[config.mk]
export PLATFORM = ihp-sg13g2
export DESIGN_NAME = ccr_unit_flat
export DESIGN_NICKNAME = d
export VERILOG_FILES = /design/src/rtl/cpu_pkg.sv /design/src/rtl/ccr_unit_if.sv /design/src/rtl/ccr_shadow_stack.sv /design/src/rtl/ccr_unit.sv /design/src/flat_wrapper.sv
export SDC_FILE = /design/constraint.sdc
export NUM_CORES = 1
export LEC_CHECK = 0
export BUFFER_PORTS_ARGS = -buffer_cell sg13g2_buf_4
export CAP_MARGIN = 20
export CORE_AREA = 20 20 83 86
export DETAILED_ROUTE_END_ITERATION = 8
export DIE_AREA = 0 0 103 106
export MAX_ROUTING_LAYER = Metal4
export SETUP_SLACK_MARGIN = 0.2
export SLEW_MARGIN = 10
export SYNTH_ARGS = -nofsm -noshare
export SYNTH_HDL_FRONTEND = slang
export SYNTH_HIERARCHICAL = 1
export SYNTH_SLANG_ARGS = --single-unit
[constraint.sdc]
create_clock -name clk -period 2.15 [get_ports clk]
set_input_delay 0.215 -clock clk [delete_from_list [all_inputs] [get_ports clk]]
set_output_delay 0.215 -clock clk [all_outputs]
set_load 0.005 [all_outputs]
[src/rtl/cpu_pkg.sv]
// Shared CPU definitions: ALU op codes, CCR flag bit positions,
// branch condition codes and the CCR update masks.
package cpu_pkg;

    localparam logic [3:0] ALU_NOP  = 4'b0000;
    localparam logic [3:0] ALU_PASS = 4'b0001;
    localparam logic [3:0] ALU_ADD  = 4'b0010;
    localparam logic [3:0] ALU_SUB  = 4'b0011;
    localparam logic [3:0] ALU_AND  = 4'b0100;
    localparam logic [3:0] ALU_OR   = 4'b0101;
    localparam logic [3:0] ALU_RLC  = 4'b0110;
    localparam logic [3:0] ALU_RRC  = 4'b0111;
    localparam logic [3:0] ALU_SETC = 4'b1000;
    localparam logic [3:0] ALU_CLRC = 4'b1001;
    localparam logic [3:0] ALU_NOT  = 4'b1010;
    localparam logic [3:0] ALU_NEG  = 4'b1011;
    localparam logic [3:0] ALU_INC  = 4'b1100;
    localparam logic [3:0] ALU_DEC  = 4'b1101;

    localparam int CCR_Z = 0;
    localparam int CCR_N = 1;
    localparam int CCR_C = 2;
    localparam int CCR_V = 3;

    localparam logic [1:0] BR_Z = 2'b00;
    localparam logic [1:0] BR_N = 2'b01;
    localparam logic [1:0] BR_C = 2'b10;
    localparam logic [1:0] BR_V = 2'b11;

    // Update masks, bit order {V,C,N,Z}
    localparam logic [3:0] MASK_ALL  = 4'b1111;
    localparam logic [3:0] MASK_ZN   = 4'b0011;
    localparam logic [3:0] MASK_C    = 4'b0100;
    localparam logic [3:0] MASK_NONE = 4'b0000;

    // Width of a counter that must hold 0..depth inclusive
    function automatic int cnt_w(input int depth);
        return $clog2(depth + 1);
    endfunction

endpackage

[src/rtl/ccr_unit_if.sv]
// Bundle between the ALU/control unit (master) and the CCR (slave).
// Carries ALU flags, interrupt save/restore, branch query and CCR state.
interface ccr_unit_if #(
    parameter int SHADOW_DEPTH = 2
);
    import cpu_pkg::*;

    localparam int CW = cnt_w(SHADOW_DEPTH);

    logic          stall;
    logic          alu_valid;
    logic [3:0]    alu_sel;
    logic          z_in;
    logic          n_in;
    logic          c_in;
    logic          v_in;
    logic          int_save;
    logic          int_restore;
    logic          br_req;
    logic [1:0]    br_cond;
    logic          br_taken;
    logic [3:0]    ccr;
    logic          cin_out;
    logic [CW-1:0] shadow_cnt;
    logic          stk_err;

    modport master (
        output stall, alu_valid, alu_sel,
        output z_in, n_in, c_in, v_in,
        output int_save, int_restore,
        output br_req, br_cond,
        input  br_taken, ccr, cin_out,
        input  shadow_cnt, stk_err
    );

    modport slave (
        input  stall, alu_valid, alu_sel,
        input  z_in, n_in, c_in, v_in,
        input  int_save, int_restore,
        input  br_req, br_cond,
        output br_taken, ccr, cin_out,
        output shadow_cnt, stk_err
    );

endinterface

[src/rtl/ccr_shadow_stack.sv]
// LIFO of saved CCR values for interrupt nesting.
// Ports: push_i/pop_i/din_i in; dout_o (top), count_o, full_o, empty_o out.
module ccr_shadow_stack
    import cpu_pkg::*;
#(
    parameter int DEPTH = 2,
    localparam int CW = cnt_w(DEPTH)
) (
    input  logic          clk,
    input  logic          rst_n,
    input  logic          push_i,
    input  logic          pop_i,
    input  logic [3:0]    din_i,
    output logic [3:0]    dout_o,
    output logic [CW-1:0] count_o,
    output logic          full_o,
    output logic          empty_o
);

    logic [3:0]    mem_q [DEPTH];
    logic [CW-1:0] cnt_q;

    assign count_o = cnt_q;
    assign full_o  = (cnt_q == CW'(DEPTH));
    assign empty_o = (cnt_q == '0);

    always_comb begin
        dout_o = '0;
        for (int i = 0; i < DEPTH; i++) begin
            if (CW'(i + 1) == cnt_q) dout_o = mem_q[i];
        end
    end

    // Push together with pop: the pop wins and the top entry is
    // rewritten with the value it already holds, so nothing moves.
    always_ff @(posedge clk or negedge rst_n) begin
        if (!rst_n) begin
            cnt_q <= '0;
            for (int i = 0; i < DEPTH; i++) mem_q[i] <= '0;
        end else if (pop_i) begin
            if (!empty_o && !push_i) cnt_q <= cnt_q - 1'b1;
        end else if (push_i && !full_o) begin
            for (int i = 0; i < DEPTH; i++) begin
                if (CW'(i) == cnt_q) mem_q[i] <= din_i;
            end
            cnt_q <= cnt_q + 1'b1;
        end
    end

endmodule

[src/rtl/ccr_unit.sv]
// Condition-code register {V,C,N,Z} with masked ALU commit, shadow stack
// and branch evaluation. Ports: clk, rst_n, bus (ccr_unit_if.slave).
// Optional CCR_BR_CLR_EN: a taken branch clears the tested flag.
module ccr_unit
    import cpu_pkg::*;
#(
    parameter int SHADOW_DEPTH = 2,
    localparam int CW = cnt_w(SHADOW_DEPTH)
) (
    input  logic       clk,
    input  logic       rst_n,
    ccr_unit_if.slave  bus
);

    logic [3:0]    ccr_q, ccr_d;
    logic          err_q;
    logic [3:0]    mask;
    logic [3:0]    flags;
    logic [3:0]    ccr_next;
    logic          push, pop, err_set;
    logic [3:0]    stk_dout;
    logic [CW-1:0] stk_cnt;
    logic          stk_full, stk_empty;

    assign flags = {bus.v_in, bus.c_in, bus.n_in, bus.z_in};

    always_comb begin
        mask = MASK_NONE;
        if (bus.alu_valid) begin
            unique case (bus.alu_sel)
                ALU_ADD, ALU_SUB, ALU_INC, ALU_DEC:   mask = MASK_ALL;
                ALU_AND, ALU_OR, ALU_NOT, ALU_NEG:    mask = MASK_ZN;
                ALU_RLC, ALU_RRC, ALU_SETC, ALU_CLRC: mask = MASK_C;
                default:                              mask = MASK_NONE;
            endcase
        end
    end

    assign bus.br_taken = bus.br_req & ccr_q[bus.br_cond];

    // Per-bit select so an X on an unmasked flag input never leaks in
    always_comb begin
        ccr_next = ccr_q;
        for (int i = 0; i < 4; i++) begin
            if (mask[i]) ccr_next[i] = flags[i];
        end
`ifdef CCR_BR_CLR_EN
        if (bus.br_taken && !mask[bus.br_cond])
            ccr_next[bus.br_cond] = 1'b0;
`endif
    end

    assign push    = bus.int_save & ~bus.stall;
    assign pop     = bus.int_restore & ~bus.stall;
    assign err_set = (pop & stk_empty) | (push & ~pop & stk_full);
    assign ccr_d   = (pop && !stk_empty) ? stk_dout : ccr_next;

    ccr_shadow_stack #(
        .DEPTH (SHADOW_DEPTH)
    ) u_stk (
        .clk     (clk),
        .rst_n   (rst_n),
        .push_i  (push),
        .pop_i   (pop),
        .din_i   (ccr_next),
        .dout_o  (stk_dout),
        .count_o (stk_cnt),
        .full_o  (stk_full),
        .empty_o (stk_empty)
    );

    always_ff @(posedge clk or negedge rst_n) begin
        if (!rst_n) begin
            ccr_q <= '0;
            err_q <= 1'b0;
        end else if (!bus.stall) begin
            ccr_q <= ccr_d;
            if (err_set) err_q <= 1'b1;
        end
    end

    assign bus.ccr        = ccr_q;
    assign bus.cin_out    = ccr_q[CCR_C];
    assign bus.shadow_cnt = stk_cnt;
    assign bus.stk_err    = err_q;

endmodule

[src/flat_wrapper.sv]
// flat-port wrapper written by rule: the top's interface ports become plain ports
module ccr_unit_flat import cpu_pkg::*;
#(
    parameter int SHADOW_DEPTH = 2,
    localparam int CW = cnt_w(SHADOW_DEPTH)
)
  (clk, rst_n, bus_stall, bus_alu_valid, bus_alu_sel, bus_z_in, bus_n_in, bus_c_in, bus_v_in, bus_int_save, bus_int_restore, bus_br_req, bus_br_cond, bus_br_taken, bus_ccr, bus_cin_out, bus_shadow_cnt, bus_stk_err);
  ccr_unit_if #(.SHADOW_DEPTH(SHADOW_DEPTH)) bus_i ();
  input  logic clk;
  input  logic rst_n;
  input wire logic [$bits(bus_i.stall)-1:0] bus_stall;
  input wire logic [$bits(bus_i.alu_valid)-1:0] bus_alu_valid;
  input wire logic [$bits(bus_i.alu_sel)-1:0] bus_alu_sel;
  input wire logic [$bits(bus_i.z_in)-1:0] bus_z_in;
  input wire logic [$bits(bus_i.n_in)-1:0] bus_n_in;
  input wire logic [$bits(bus_i.c_in)-1:0] bus_c_in;
  input wire logic [$bits(bus_i.v_in)-1:0] bus_v_in;
  input wire logic [$bits(bus_i.int_save)-1:0] bus_int_save;
  input wire logic [$bits(bus_i.int_restore)-1:0] bus_int_restore;
  input wire logic [$bits(bus_i.br_req)-1:0] bus_br_req;
  input wire logic [$bits(bus_i.br_cond)-1:0] bus_br_cond;
  output wire logic [$bits(bus_i.br_taken)-1:0] bus_br_taken;
  output wire logic [$bits(bus_i.ccr)-1:0] bus_ccr;
  output wire logic [$bits(bus_i.cin_out)-1:0] bus_cin_out;
  output wire logic [$bits(bus_i.shadow_cnt)-1:0] bus_shadow_cnt;
  output wire logic [$bits(bus_i.stk_err)-1:0] bus_stk_err;
  assign bus_i.stall = bus_stall;
  assign bus_i.alu_valid = bus_alu_valid;
  assign bus_i.alu_sel = bus_alu_sel;
  assign bus_i.z_in = bus_z_in;
  assign bus_i.n_in = bus_n_in;
  assign bus_i.c_in = bus_c_in;
  assign bus_i.v_in = bus_v_in;
  assign bus_i.int_save = bus_int_save;
  assign bus_i.int_restore = bus_int_restore;
  assign bus_i.br_req = bus_br_req;
  assign bus_i.br_cond = bus_br_cond;
  assign bus_br_taken = bus_i.br_taken;
  assign bus_ccr = bus_i.ccr;
  assign bus_cin_out = bus_i.cin_out;
  assign bus_shadow_cnt = bus_i.shadow_cnt;
  assign bus_stk_err = bus_i.stk_err;
  ccr_unit #(.SHADOW_DEPTH(SHADOW_DEPTH)) u_core (.clk(clk), .rst_n(rst_n), .bus(bus_i));
endmodule
# == After elaboration in Yosys (flattened, before gate mapping) ==
# Memories as Yosys holds them, arrays and structs flattened.
# Index checks and enable logic that the tools add are counted.
# word_totals
mem_count,1
output_inout_bits,9
ff_bits,15
mem_bits_ro,64
word_cells,47
latchBits,0
inputBits,17
ramBits,0
# classes
n_addsub,2
order_cmp,1
n_div,0
mul,0
reduce_logical,12
shift,0
n_bitwise,9
n_mux,13
eq_ne,4
# memory_table
memory,words,word_bits,read_ports,rd_clocked_by_memory_dff,wr,line,rtl
(no name shown),16,4,1,0,0,ccr_unit.sv:30,unique case (bus.alu_sel)
# ops
operator,n
two-way mux 4 bit,4
bitwise AND 1 bit,6
two-way mux 2 bit,3
AND reduction 3 bit,2
two-way mux 1 bit,5
AND reduction 2 bit,2
logical AND 1 bit,3
zero test 1 bit,3
"< comparator 2 x 3 -> 1 bit, second input constant",1
"adder 2 x 1 -> 2 bit, second input constant",1
binary-select mux 1 bit (select 2 bit),1
"== test 1 x 2 -> 1 bit, first input constant",1
"== test 2 bit, first input constant",1
"== test 2 bit, second input constant",1
zero test 2 bit,1
"inequality test 2 bit, second input constant",1
NOT 1 bit,2
nonzero test 2 bit,1
"subtractor 2 x 1 -> 2 bit, second input constant",1
OR 1 bit,1

# == Depth between registers and ports, before layout ==
# Gate-level depths: netlist of the first run.
# logic_depth
depth_word,7
depth_mapped,5
depth_no_buf,5

# == Hierarchy ==
# The synthesis of the first run kept the hierarchy.
# by_module_without_submodules
mod,cells_each,n_inst,seq_area_each_um2,area_per_inst_um2
ccr_shadow_stack,41,1,489.9,861.7
ccr_unit,57,1,244.9,747.5

# == Worst setup path before layout of the first run ==
# OpenSTA, ideal clock, no wires.
# synth_timing
kind,input port to flip-flop
startpoint,input bus_int_save
endpoint,register u_core/u_stk/mem_q[3] (netlist name)
required_ps,2028
t_arrival_ps,845
setup_ps,122
path_slack_ps,1183
cell_stages,5
cell_sequence,nor2b_1 nor2b_2 and2_1 buf_4 mux2_1
# synth_between
elab_chain_cells,3
# synth_rtl
element,line,rtl
from (decl),flat_wrapper.sv:18,input wire logic [$bits(bus_i.int_save)-1:0] bus_int_save;
bitwise AND 1 bit,ccr_unit.sv:53,assign push = bus.int_save & ~bus.stall;
logical AND 1 bit,ccr_shadow_stack.sv:42,end else if (push_i && !full_o) begin
AND reduction 3 bit (no source line),n/a,
"to (signal, indexed assignment)",ccr_shadow_stack.sv:44,if (CW'(i) == cnt_q) mem_q[i] <= din_i;
to (decl),ccr_shadow_stack.sv:20,logic [3:0] mem_q [DEPTH];
# Every way passes these cells.
# A chain may end at the register's enable or synchronous reset.

# == Worst setup path in the final report of the first run ==
# layout_timing
startpoint,register u_core.ccr_q[3] (netlist: u_core/bus.ccr[3])
endpoint,output bus_br_taken
# layout_between
elab_chain_cells,3
# layout_rtl
element,line,rtl
from (decl),ccr_unit.sv:15,"logic [3:0] ccr_q, ccr_d;"
from (signal assigned),ccr_unit.sv:77,ccr_q <= ccr_d;
binary-select mux 1 bit (select 2 bit),ccr_unit.sv:39,assign bus.br_taken = bus.br_req & ccr_q[bus.br_cond];
two-way mux 1 bit (implied by the code),ccr_unit.sv:39,
bitwise AND 1 bit,ccr_unit.sv:39,
to (decl),flat_wrapper.sv:22,output wire logic [$bits(bus_i.br_taken)-1:0] bus_br_taken;
# Every way passes these cells. The select of a mux whose other input is x is not followed.

==> impl_metrics.sql, run 1 <==
INSERT INTO impl_metrics (metric_group, metric, value, unit) VALUES
('outcome', 'result_of_the_run', 'completed', ''),
('die', 'row_count', '16', ''),
('flow_run', 'max-cap-violations', '0', ''),
('placed_design', 'placement.setup.worst_slack', '1060', 'ps'),
('die', 'io_pins', '26', ''),
('critical_path', 'cp-startpoint', 'u_core/bus.ccr[3]$_DFFE_PN0N_', ''),
('die', 'dieArea', '0.0109', 'sq mm'),
('synthesis', 'yosys.area.top_type', 'sg13g2_dfrbpq_1', ''),
('synthesis', 'primary_ff_master_synth', 'sg13g2_dfrbpq_1', ''),
('timing', 'setup_total_negative_slack', '0', 'ps'),
('timing', 'rsz0062_at_grt', 'no', ''),
('timing', 'report.final.slew_viol_count', '0', ''),
('placed_design', 'place.port_buffers', '24', ''),
('cts', 'worst_skew_pair.late_latency', '190', 'ps'),
('timing', 'period_utilisation_layout', '47.5', '%'),
('drt', 'wl_per_cell', '24.2', 'um'),
('global_routing', 'grt_max_degree', '9', ''),
('global_routing', 'grt_first_pass_wirelength', '4840', 'um'),
('synthesis', 'synthesis.area', '0.00161', 'sq mm'),
('drt', 'routed_via_density', '6.01', ''),
('cts', 'htreeDepth', '2', ''),
('final_layout', 'number_of_standard_cells_in_the_final_layout_excluding_fillers', '127', ''),
('critical_path', 'worst-endpoint-required', '1930', 'ps'),
('cts', 'tritoncts', 'built', ''),
('critical_path', 'critical_path.reg2reg.endpoint', 'u_core/u_stk/mem_q[3]$_DFFE_PN0P_', ''),
('die', 'die_x', '103', 'um'),
('timing', 'finalHoldViolCount', '0', ''),
('critical_path', 'critical_path_class', 'reg -> out', ''),
('synthesis', 'post_synth.cell_area_avg', '16.4', 'sq um'),
('critical_path', 'crit_arrival', '810', 'ps'),
('synthesis', 'synth.net_count', '115', ''),
('cts', 'ctsLongestPathBuffers', '2', ''),
('critical_path', 'critPathCaptureType', 'primary output', ''),
('cts', 'cts_hold_buffers', '0', ''),
('cts', 'clock_tree.root_cell', 'sg13g2_buf_2', ''),
('synthesis', 'syn-instance-count', '98', ''),
('critical_path', 'cp_max_fo', '6', ''),
('final_layout', 'finalNetCount', '145', ''),
('power', 'vdd.ir_drop.worst', '5.80', 'mV'),
('worst_hold_path', 'worst_hold_path_type', 'in -> reg', ''),
('timing', 'tightest_slew', '216', 'ps'),
('die', 'floorplan.tapcells', '0', ''),
('drt', 'drt_first_pass_iters', '4', ''),
('critical_path', 'cp-endpoint', 'bus_br_taken', ''),
('timing', 'max_freq', '979', 'MHz'),
('synthesis', 'synth_common_cells', 'sg13g2_dfrbpq_1, sg13g2_inv_1, sg13g2_nand2_1, sg13g2_mux2_1, sg13g2_a21oi_1', ''),
('global_routing', 'grt-ovfl-total', '0', ''),
('die', 'dieHeight', '106', 'um'),
('critical_path', 'critical_path.reg2reg.startpoint', 'u_core/u_stk/count_o[0]$_DFFE_PN0P_', ''),
('placed_design', 'globalplace.congestion', '0.647', ''),
('critical_path', 'r2r.worst_path.cells', '3', ''),
('drt', 'drt.antenna.violating_nets', '0', ''),
('synthesis', 'post-synth-top-area-fraction', '45.7', '%'),
('synthesis', 'synth_most_common_cell', 'sg13g2_dfrbpq_1', ''),
('drt', 'detail_route.wirelength', '3070', 'um'),
('global_routing', 'global_route.usage.total', '6.01', '%'),
('die', 'core_area', '0.00377', 'sq mm'),
('final_layout', 'layout-drive-gt1-share', '26.8', '%'),
('timing', 'timing.clock.skew', '6.32', 'ps'),
('placed_design', 'place_hpwl', '2450', 'um'),
('critical_path', 'regToRegSetupSlack', '1200', 'ps'),
('synthesis', 'yosys_register_bits', '15', ''),
('synthesis', 'synth_sequential_area_ratio', '45.7', '%'),
('global_routing', 'antenna_violations_before_repair', '0', ''),
('synthesis', 'synth.area.top_cells', 'sg13g2_dfrbpq_1, sg13g2_mux2_1, sg13g2_nand2_1', ''),
('cts', 'cts_setup_buffers', '0', ''),
('drt', 'routed-wl-metal4', '7', 'um'),
('timing', 'maxSlewHeadroom', '91.4', '%'),
('cts', 'cts_repair_resize_count', '0', ''),
('global_routing', 'vias_in_the_first_global_route', '818', ''),
('power', 'power_density', '460', 'mW/mm^2');
==> layer usage <==
metal,up-vias,track usage (%)
Metal2,352,9.61
Metal1,407,-
Metal5,-,-
Metal4,0,0
Metal3,4,7.74
==> critical path: stages (launching register included) <==
cell and delay [ps]:
sg13g2_dfrbpq_1 250, sg13g2_mux4_1 190, sg13g2_and2_1 90, sg13g2_buf_4 90
==> layout make-up <==
cell class                 count  area (sq um)
clock inverter                 1          5.44
sequential                    15           735
inverter                       9          49.0
timing repair buffer          25           356
fill                         212          1780
clock buffer                   5          45.4
multi-input combinational     72           804
==> worst min path at each step <==
| stage | from | to | slack (ps) | cells past startpoint |
|---|---|---|---|---|
| global route | rst_n | u_core/u_stk/count_o[1]$_DFFE_PN0P_ | 220 | 1 |
| floorplan | u_core/bus.stk_err$_DFFE_PN0P_ | u_core/bus.stk_err$_DFFE_PN0P_ | 270 | 1 |
| global placement | u_core/bus.stk_err$_DFFE_PN0P_ | u_core/bus.stk_err$_DFFE_PN0P_ | 280 | 1 |
| detailed placement | u_core/bus.stk_err$_DFFE_PN0P_ | u_core/bus.stk_err$_DFFE_PN0P_ | 280 | 1 |
| CTS | bus_stall | u_core/bus.ccr[3]$_DFFE_PN0N_ | 220 | 2 |
| finish | bus_stall | u_core/bus.ccr[3]$_DFFE_PN0N_ | 230 | 2 |
==> registers in the layout, indices dropped and copies added (netlist names) <==
signal	count
u_core/u_stk/mem_q	8
u_core/bus.ccr	4
u_core/u_stk/count_o	2
u_core/bus.stk_err	1
==> stage by stage <==
stage,hold slack [ps],power (W),cell area (sq um),util [%]
global route,217,0.000971,1990,52.8
floorplan,273,0.000702,1610,-
global placement,278,0.000809,1940,51.5
detailed placement,284,0.000814,1940,51.5
CTS,221,0.000925,1990,52.8
finish,227,0.000917,1990,52.8
==> layout by cell type (no fill, tap or decap) <==
cell and count:
sg13g2_buf_2 5, sg13g2_buf_4 24, sg13g2_nand3_1 1, sg13g2_nand2_2 1, sg13g2_nand2_1 9, sg13g2_xor2_1 2
sg13g2_nand3b_1 2, sg13g2_nand2b_1 3, sg13g2_a21oi_1 6, sg13g2_and2_1 2, sg13g2_nor2b_1 1, sg13g2_nor3_1 5
sg13g2_or2_1 4, sg13g2_nor2_1 5, sg13g2_a221oi_1 1, sg13g2_inv_1 10, sg13g2_nor2b_2 4, sg13g2_dfrbpq_1 15
sg13g2_a22oi_1 5, sg13g2_o21ai_1 5, sg13g2_mux4_1 1, sg13g2_buf_1 1, sg13g2_a21o_1 3, sg13g2_mux2_1 8
sg13g2_and3_1 4
==> report_power, final <==
part           internal, W  switching (W)  total, W
clock network    0.0000472      0.0000620  0.000109
logic             0.000144       0.000101  0.000245
registers         0.000514      0.0000481  0.000562
==> logic make-up after synthesis <==
group | Yosys count | synth area share, %
AND/OR/NAND/NOR | 41 | 23.9
flip-flops | 15 | 45.7
multiplexers | 9 | 11.4
XOR/XNOR | 2 | 1.80
buffers and inverters | 11 | 4.40
AO/OA/AOI/OAI | 20 | 12.8
Power figures use the tool's default switching activity.
==> inputs of run 2 (changes only) <==
- PLACE_DENSITY: default -> 0.67
- clock period: 2.15 -> 0.86 ns (I/O delays scaled with it)
==> impl_metrics.sql, run 2 (synthesized netlist as in run 1, its figures left out) <==
INSERT INTO impl_metrics (metric_group, metric, value, unit) VALUES
('outcome', 'result_of_the_run', 'finished with violations', ''),
('outcome', 'violations', 'setup timing', ''),
('global_routing', 'vias_in_the_first_global_route', '861', ''),
('drt', 'drt.antenna.violating_nets', '0', ''),
('die', 'dieArea', '0.0109', 'sq mm'),
('final_layout', 'number_of_standard_cells_in_the_final_layout_excluding_fillers', '151', ''),
('critical_path', 'critPathCaptureType', 'primary output', ''),
('drt', 'routed-wl-metal4', '53', 'um'),
('drt', 'metal2Wirelength', '2020', 'um'),
('die', 'row_count', '16', ''),
('drt', 'metal3_wirelength', '1410', 'um'),
('critical_path', 'cp_max_fo', '3', ''),
('global_routing', 'antenna_violations_before_repair', '0', ''),
('global_routing', 'grt-ovfl-total', '0', ''),
('drt', 'wl_per_cell', '23.1', 'um'),
('die', 'die_x', '103', 'um'),
('placed_design', 'globalplace.congestion', '0.633', ''),
('drt', 'drt_first_iter_violations', '57', ''),
('final_layout', 'final.fill_count', '208', ''),
('placed_design', 'place.port_buffers', '24', ''),
('cts', 'clock-sinks', '15', ''),
('final_layout', 'registers.top_by_ff_count', 'u_core/u_stk/mem_q', ''),
('global_routing', 'global_route.usage.total', '6.33', '%'),
('cts', 'worst_skew_pair.late_latency', '180', 'ps'),
('die', 'floorplan.tapcells', '0', ''),
('cts', 'path_clk_slew', '50', 'ps'),
('critical_path', 'worst-endpoint-required', '770', 'ps'),
('cts', 'ctsLongestPathBuffers', '2', ''),
('final_layout', 'layout-area-overhead-vs-synth', '46.2', '%'),
('critical_path', 'type_of_origin_of_the_critical_path', 'flip-flop', ''),
('timing', 'finalHoldViolCount', '0', ''),
('power', 'power.static_leakage', '106', 'nW'),
('worst_hold_path', 'worst_hold_path_type', 'in -> async', ''),
('drt', 'drt_first_pass_iters', '4', ''),
('timing', 'drv_fanout', '0', ''),
('timing', 'period_utilisation_layout', '101', '%'),
('power', 'overall_power', '0.00264', 'W'),
('timing', 'setup_viol', '2', ''),
('cts', 'tritoncts', 'built', ''),
('critical_path', 'critical_path_class', 'reg -> out', ''),
('timing', 'tightest_slew', '185', 'ps'),
('timing', 'finalCriticalPeriod', '864', 'ps'),
('timing', 'report.final.slew_viol_count', '0', ''),
('drt', 'detail_route.wirelength', '3490', 'um'),
('critical_path', 'cp-startpoint', 'u_core/bus.ccr[3]$_DFFE_PN0N_', ''),
('drt', 'routed_via_density', '5.65', ''),
('placed_design', 'place_hpwl', '2540', 'um'),
('critical_path', 'critical_path.reg2reg.startpoint', 'u_core/bus.ccr[3]$_DFFE_PN0N_', ''),
('power', 'vdd.ir_drop.worst', '6.70', 'mV'),
('die', 'start_util', '42.6', '%'),
('cts', 'htreeDepth', '2', ''),
('die', 'io_pins', '26', ''),
('drt', 'post-route-drc-count', '0', ''),
('flow_run', 'max-cap-violations', '0', ''),
('global_routing', 'grt_first_pass_wirelength', '5240', 'um'),
('critical_path', 'r2r.worst_path.cells', '6', ''),
('final_layout', 'layout.cells.most_common_list', 'sg13g2_buf_4, sg13g2_buf_1, sg13g2_dfrbpq_1, sg13g2_buf_2, sg13g2_inv_1', ''),
('placed_design', 'placed_cells', '127', ''),
('final_layout', 'finalNetCount', '167', ''),
('final_layout', 'final_common_cell', 'sg13g2_buf_4', ''),
('final_layout', 'largest_register_ffs', '8', ''),
('drt', 'num_vias', '853', ''),
('global_routing', 'grt_max_degree', '9', ''),
('die', 'dieHeight', '106', 'um'),
('final_layout', 'antenna-diode-count', '0', ''),
('timing', 'rsz0062_at_grt', 'yes', ''),
('timing', 'maxSlewHeadroom', '92.6', '%'),
('critical_path', 'crit_arrival', '780', 'ps'),
('timing', 'timing.final.ws_setup', '-4.31', 'ps'),
('timing', 'max_freq', '1160', 'MHz'),
('die', 'core_area', '0.00377', 'sq mm'),
('cts', 'cts_inserted_buffers', '5', ''),
('power', 'power_density', '1120', 'mW/mm^2'),
('final_layout', 'layout-drive-gt1-share', '39.1', '%'),
('timing', 'timing.clock.skew', '6.70', 'ps'),
('cts', 'clock_tree.root_cell', 'sg13g2_buf_2', '');
[run 2: cell count changes in the layout (fill, tap and decap cells not counted), sizes merged]
cell and change:
buf +24
[run 2: where the power goes]
part           internal [W]  total, W  switching, W
registers           0.00130   0.00141      0.000112
clock network      0.000144  0.000300      0.000156
logic              0.000590  0.000932      0.000342
total               0.00203   0.00264      0.000610
[run 2: layout make-up]
cell class / count / area, sq um / area share [%]
multi-input cells: 72 / 847 / 36.0
clock inverters: 1 / 5.44 / 0.231
inverters: 9 / 49.0 / 2.08
clock buffers: 7 / 59.9 / 2.54
flip-flops and latches: 15 / 742 / 31.5
repair buffers: 47 / 650 / 27.6
[run 2: worst max-delay path: stages (launching register included)]
cell	delay, ps
sg13g2_dfrbpq_2	200
sg13g2_buf_8	80
sg13g2_mux4_1	180
sg13g2_and2_1	70
sg13g2_buf_4	70
[run 2: path summary, 6_finish.rpt]
check                                                     to  slack (ps)
max reg2reg                    u_core/bus.ccr[3]$_DFFE_PN0N_          -4
max in group asynchronous      u_core/bus.ccr[0]$_DFFE_PN0N_         540
min reg2reg                   u_core/bus.stk_err$_DFFE_PN0P_         290
min                        u_core/u_stk/mem_q[5]$_DFFE_PN0P_          90
min in group clk               u_core/bus.ccr[3]$_DFFE_PN0N_         150
max                                             bus_br_taken          -4
[run 2: metal layers]
layer / vias to the layer above / global-route usage, % / part of all wire (%)
Metal1: 452 / - / -
Metal2: 387 / 12.7 / 58
Metal3: 14 / 6.32 / 40
Metal4: 0 / 0 / 1.5
Metal5: - / - / 0
[run 2: through the flow]
stage	setup WS, ps	util [%]	setup TNS (ps)	area (sq um)	hold WS (ps)
after global placement	8.90	52.9	0	2000	269
after detailed placement	-8.10	52.9	-11.2	2000	270
after global routing	-51.2	62.4	-276	2350	63.2
final	-4.31	62.4	-4.42	2350	86.4
after floorplan	59.9	-	0	1630	170
after CTS	48.3	58.0	0	2190	78.8
[run 2: what timing repair did]
item / 4_1_cts / 5_1_grt
hold buffers: 0 / 0
resized for setup: 12 / 16
pin swaps: 12 / 7
setup buffers: 12 / 4
endpoints found under the hold margin: 0 / 0
endpoints found under the setup margin: 15 / 19
==> inputs of run 3 (changes only) <==
- SLEW_MARGIN: 10 -> default
- TNS_END_PERCENT: default -> 20
==> impl_metrics.sql, run 3 (synthesized netlist as in run 1, its figures left out) <==
INSERT INTO impl_metrics (metric_group, metric, value, unit) VALUES
('placed_design', 'place_hpwl', '2650', 'um'),
('critical_path', 'type_of_origin_of_the_critical_path', 'flip-flop', ''),
('power', 'power_density', '1130', 'mW/mm^2'),
('die', 'row_count', '16', ''),
('die', 'start_util', '42.6', '%'),
('timing', 'drv_fanout', '0', ''),
('critical_path', 'critical_path.reg2reg.startpoint', 'u_core/u_stk/count_o[1]$_DFFE_PN0P_', ''),
('drt', 'drt_first_pass_iters', '4', ''),
('critical_path', 'cp_max_fo', '3', ''),
('placed_design', 'globalplace.congestion', '0.672', ''),
('timing', 'period_utilisation_layout', '94.5', '%'),
('timing', 'maxSlewHeadroom', '92.9', '%'),
('global_routing', 'grt-ovfl-total', '0', ''),
('final_layout', 'final_common_cell', 'sg13g2_buf_4', ''),
('die', 'floorplan.tapcells', '0', ''),
('timing', 'timing.final.ws_setup', '47.0', 'ps'),
('drt', 'routed_via_density', '6.04', ''),
('power', 'vdd.ir_drop.worst', '12.9', 'mV'),
('critical_path', 'worst-endpoint-required', '770', 'ps'),
('global_routing', 'grt_first_pass_wirelength', '5570', 'um'),
('cts', 'htreeDepth', '2', ''),
('timing', 'tightest_slew', '179', 'ps'),
('cts', 'clock_tree.root_cell', 'sg13g2_buf_2', ''),
('drt', 'post-route-drc-count', '0', ''),
('timing', 'rsz0062_at_grt', 'yes', ''),
('timing', 'setup_viol', '0', ''),
('power', 'power.static_leakage', '114', 'nW'),
('timing', 'finalHoldViolCount', '0', ''),
('global_routing', 'vias_in_the_first_global_route', '881', ''),
('final_layout', 'layout-area-overhead-vs-synth', '35.4', '%'),
('drt', 'num_vias', '851', ''),
('drt', 'drt.antenna.violating_nets', '0', ''),
('die', 'dieArea', '0.0109', 'sq mm'),
('cts', 'worst_skew_pair.late_latency', '190', 'ps'),
('timing', 'setup_total_negative_slack', '0', 'ps'),
('placed_design', 'place.port_buffers', '24', ''),
('final_layout', 'register_area', '746', 'sq um'),
('cts', 'tritoncts', 'built', ''),
('critical_path', 'cp-startpoint', 'u_core/bus.ccr[3]$_DFFE_PN0N_', ''),
('final_layout', 'antenna-diode-count', '0', ''),
('cts', 'path_clk_slew', '60', 'ps'),
('die', 'dieHeight', '106', 'um'),
('final_layout', 'final.fill_count', '207', ''),
('final_layout', 'registers.top_by_ff_count', 'u_core/u_stk/mem_q', ''),
('timing', 'max_freq', '1230', 'MHz'),
('cts', 'ctsLongestPathBuffers', '2', ''),
('worst_hold_path', 'worst_hold_path_type', 'in -> async', ''),
('final_layout', 'multi_input_comb_area', '860', 'sq um'),
('final_layout', 'finalNetCount', '157', ''),
('cts', 'clock-sinks', '15', ''),
('die', 'io_pins', '26', ''),
('drt', 'detail_route.wirelength', '3440', 'um'),
('flow_run', 'max-cap-violations', '0', ''),
('global_routing', 'global_route.usage.total', '6.75', '%'),
('timing', 'timing.hold.ws', '107', 'ps'),
('final_layout', 'layout-drive-gt1-share', '43.3', '%'),
('critical_path', 'critical_path_class', 'reg -> out', ''),
('timing', 'timing.clock.skew', '4.67', 'ps'),
('outcome', 'result_of_the_run', 'completed', ''),
('global_routing', 'antenna_violations_before_repair', '0', ''),
('placed_design', 'placement.setup.worst_slack', '-7.73', 'ps'),
('cts', 'cts_inserted_buffers', '5', ''),
('final_layout', 'largest_register_ffs', '8', ''),
('critical_path', 'critPathCaptureType', 'primary output', ''),
('cts', 'cts_hold_buffers', '0', ''),
('die', 'die_x', '103', 'um'),
('global_routing', 'grt_max_degree', '9', ''),
('critical_path', 'crit_arrival', '730', 'ps'),
('timing', 'report.final.slew_viol_count', '0', ''),
('die', 'core_area', '0.00377', 'sq mm'),
('final_layout', 'layout.cells.most_common_list', 'sg13g2_buf_4, sg13g2_buf_2, sg13g2_inv_1, sg13g2_dfrbpq_1, sg13g2_mux2_1', ''),
('timing', 'finalCriticalPeriod', '813', 'ps'),
('drt', 'drt_first_iter_violations', '26', ''),
('drt', 'wl_per_cell', '24.4', 'um');
run 3: changes by cell type in the layout (fill, tap and decap cells not counted), sizes merged:
cell | previous run | this run
buf | 54 | 44
run 3: critical path, cell delays in order, from the launching register on:
cell             delay [ps]
sg13g2_dfrbpq_2         200
sg13g2_mux4_1           190
sg13g2_and2_1            80
sg13g2_buf_4             70
run 3: power by group:
part	internal, W	total (W)	switching, W
clock network	0.000144	0.000317	0.000173
registers	0.00130	0.00140	0.000101
logic	0.000429	0.000748	0.000319
run 3: stage by stage:
stage	power [W]	utilization [%]	instances	cell area [sq um]
2_1_floorplan	0.00176	-	98	1620
3_3_place_gp	0.00204	53.0	128	2000
3_5_place_dp	0.00206	53.0	128	2000
4_1_cts	0.00241	55.6	139	2100
5_1_grt	0.00260	57.7	141	2180
6_report	0.00247	57.7	141	2180
run 3: path summary, 6_finish.rpt:
| check | slack, ps | depth (start not counted) | end |
|---|---|---|---|
| setup / recovery | 50 | 3 | bus_br_taken |
| hold / removal | 110 | 1 | u_core/u_stk/mem_q[3]$_DFFE_PN0P_ |
| setup reg to reg | 50 | 4 | u_core/bus.stk_err$_DFFE_PN0P_ |
| hold reg to reg | 300 | 1 | u_core/bus.stk_err$_DFFE_PN0P_ |
| max in group asynchronous | 550 | 2 | u_core/bus.ccr[0]$_DFFE_PN0N_ |
| min in group clk | 110 | 2 | u_core/bus.ccr[3]$_DFFE_PN0N_ |
run 3: repair_timing:
| item | CTS | global route |
|---|---|---|
| pin swaps | 2 | 12 |
| gates resized for setup | 4 | 19 |
| setup buffers | 3 | 2 |
| setup endpoints to repair | 18 | 21 |
run 3: metal layers:
metal / global-route usage, % / routed length, um / up-vias
Metal1: - / - / 434
Metal2: 12.0 / 1750 / 402
Metal3: 7.87 / 1630 / 15
Metal4: 0 / 52 / 0
Metal5: - / 0 / -
run 3: cell type report:
type	count	share of cell area, %
Inverter	9	2.25
Clock buffer	7	2.75
Timing Repair Buffer	37	21.1
Multi-Input combinational cell	72	39.5
Clock inverter	1	0.250
Sequential cell	15	34.2
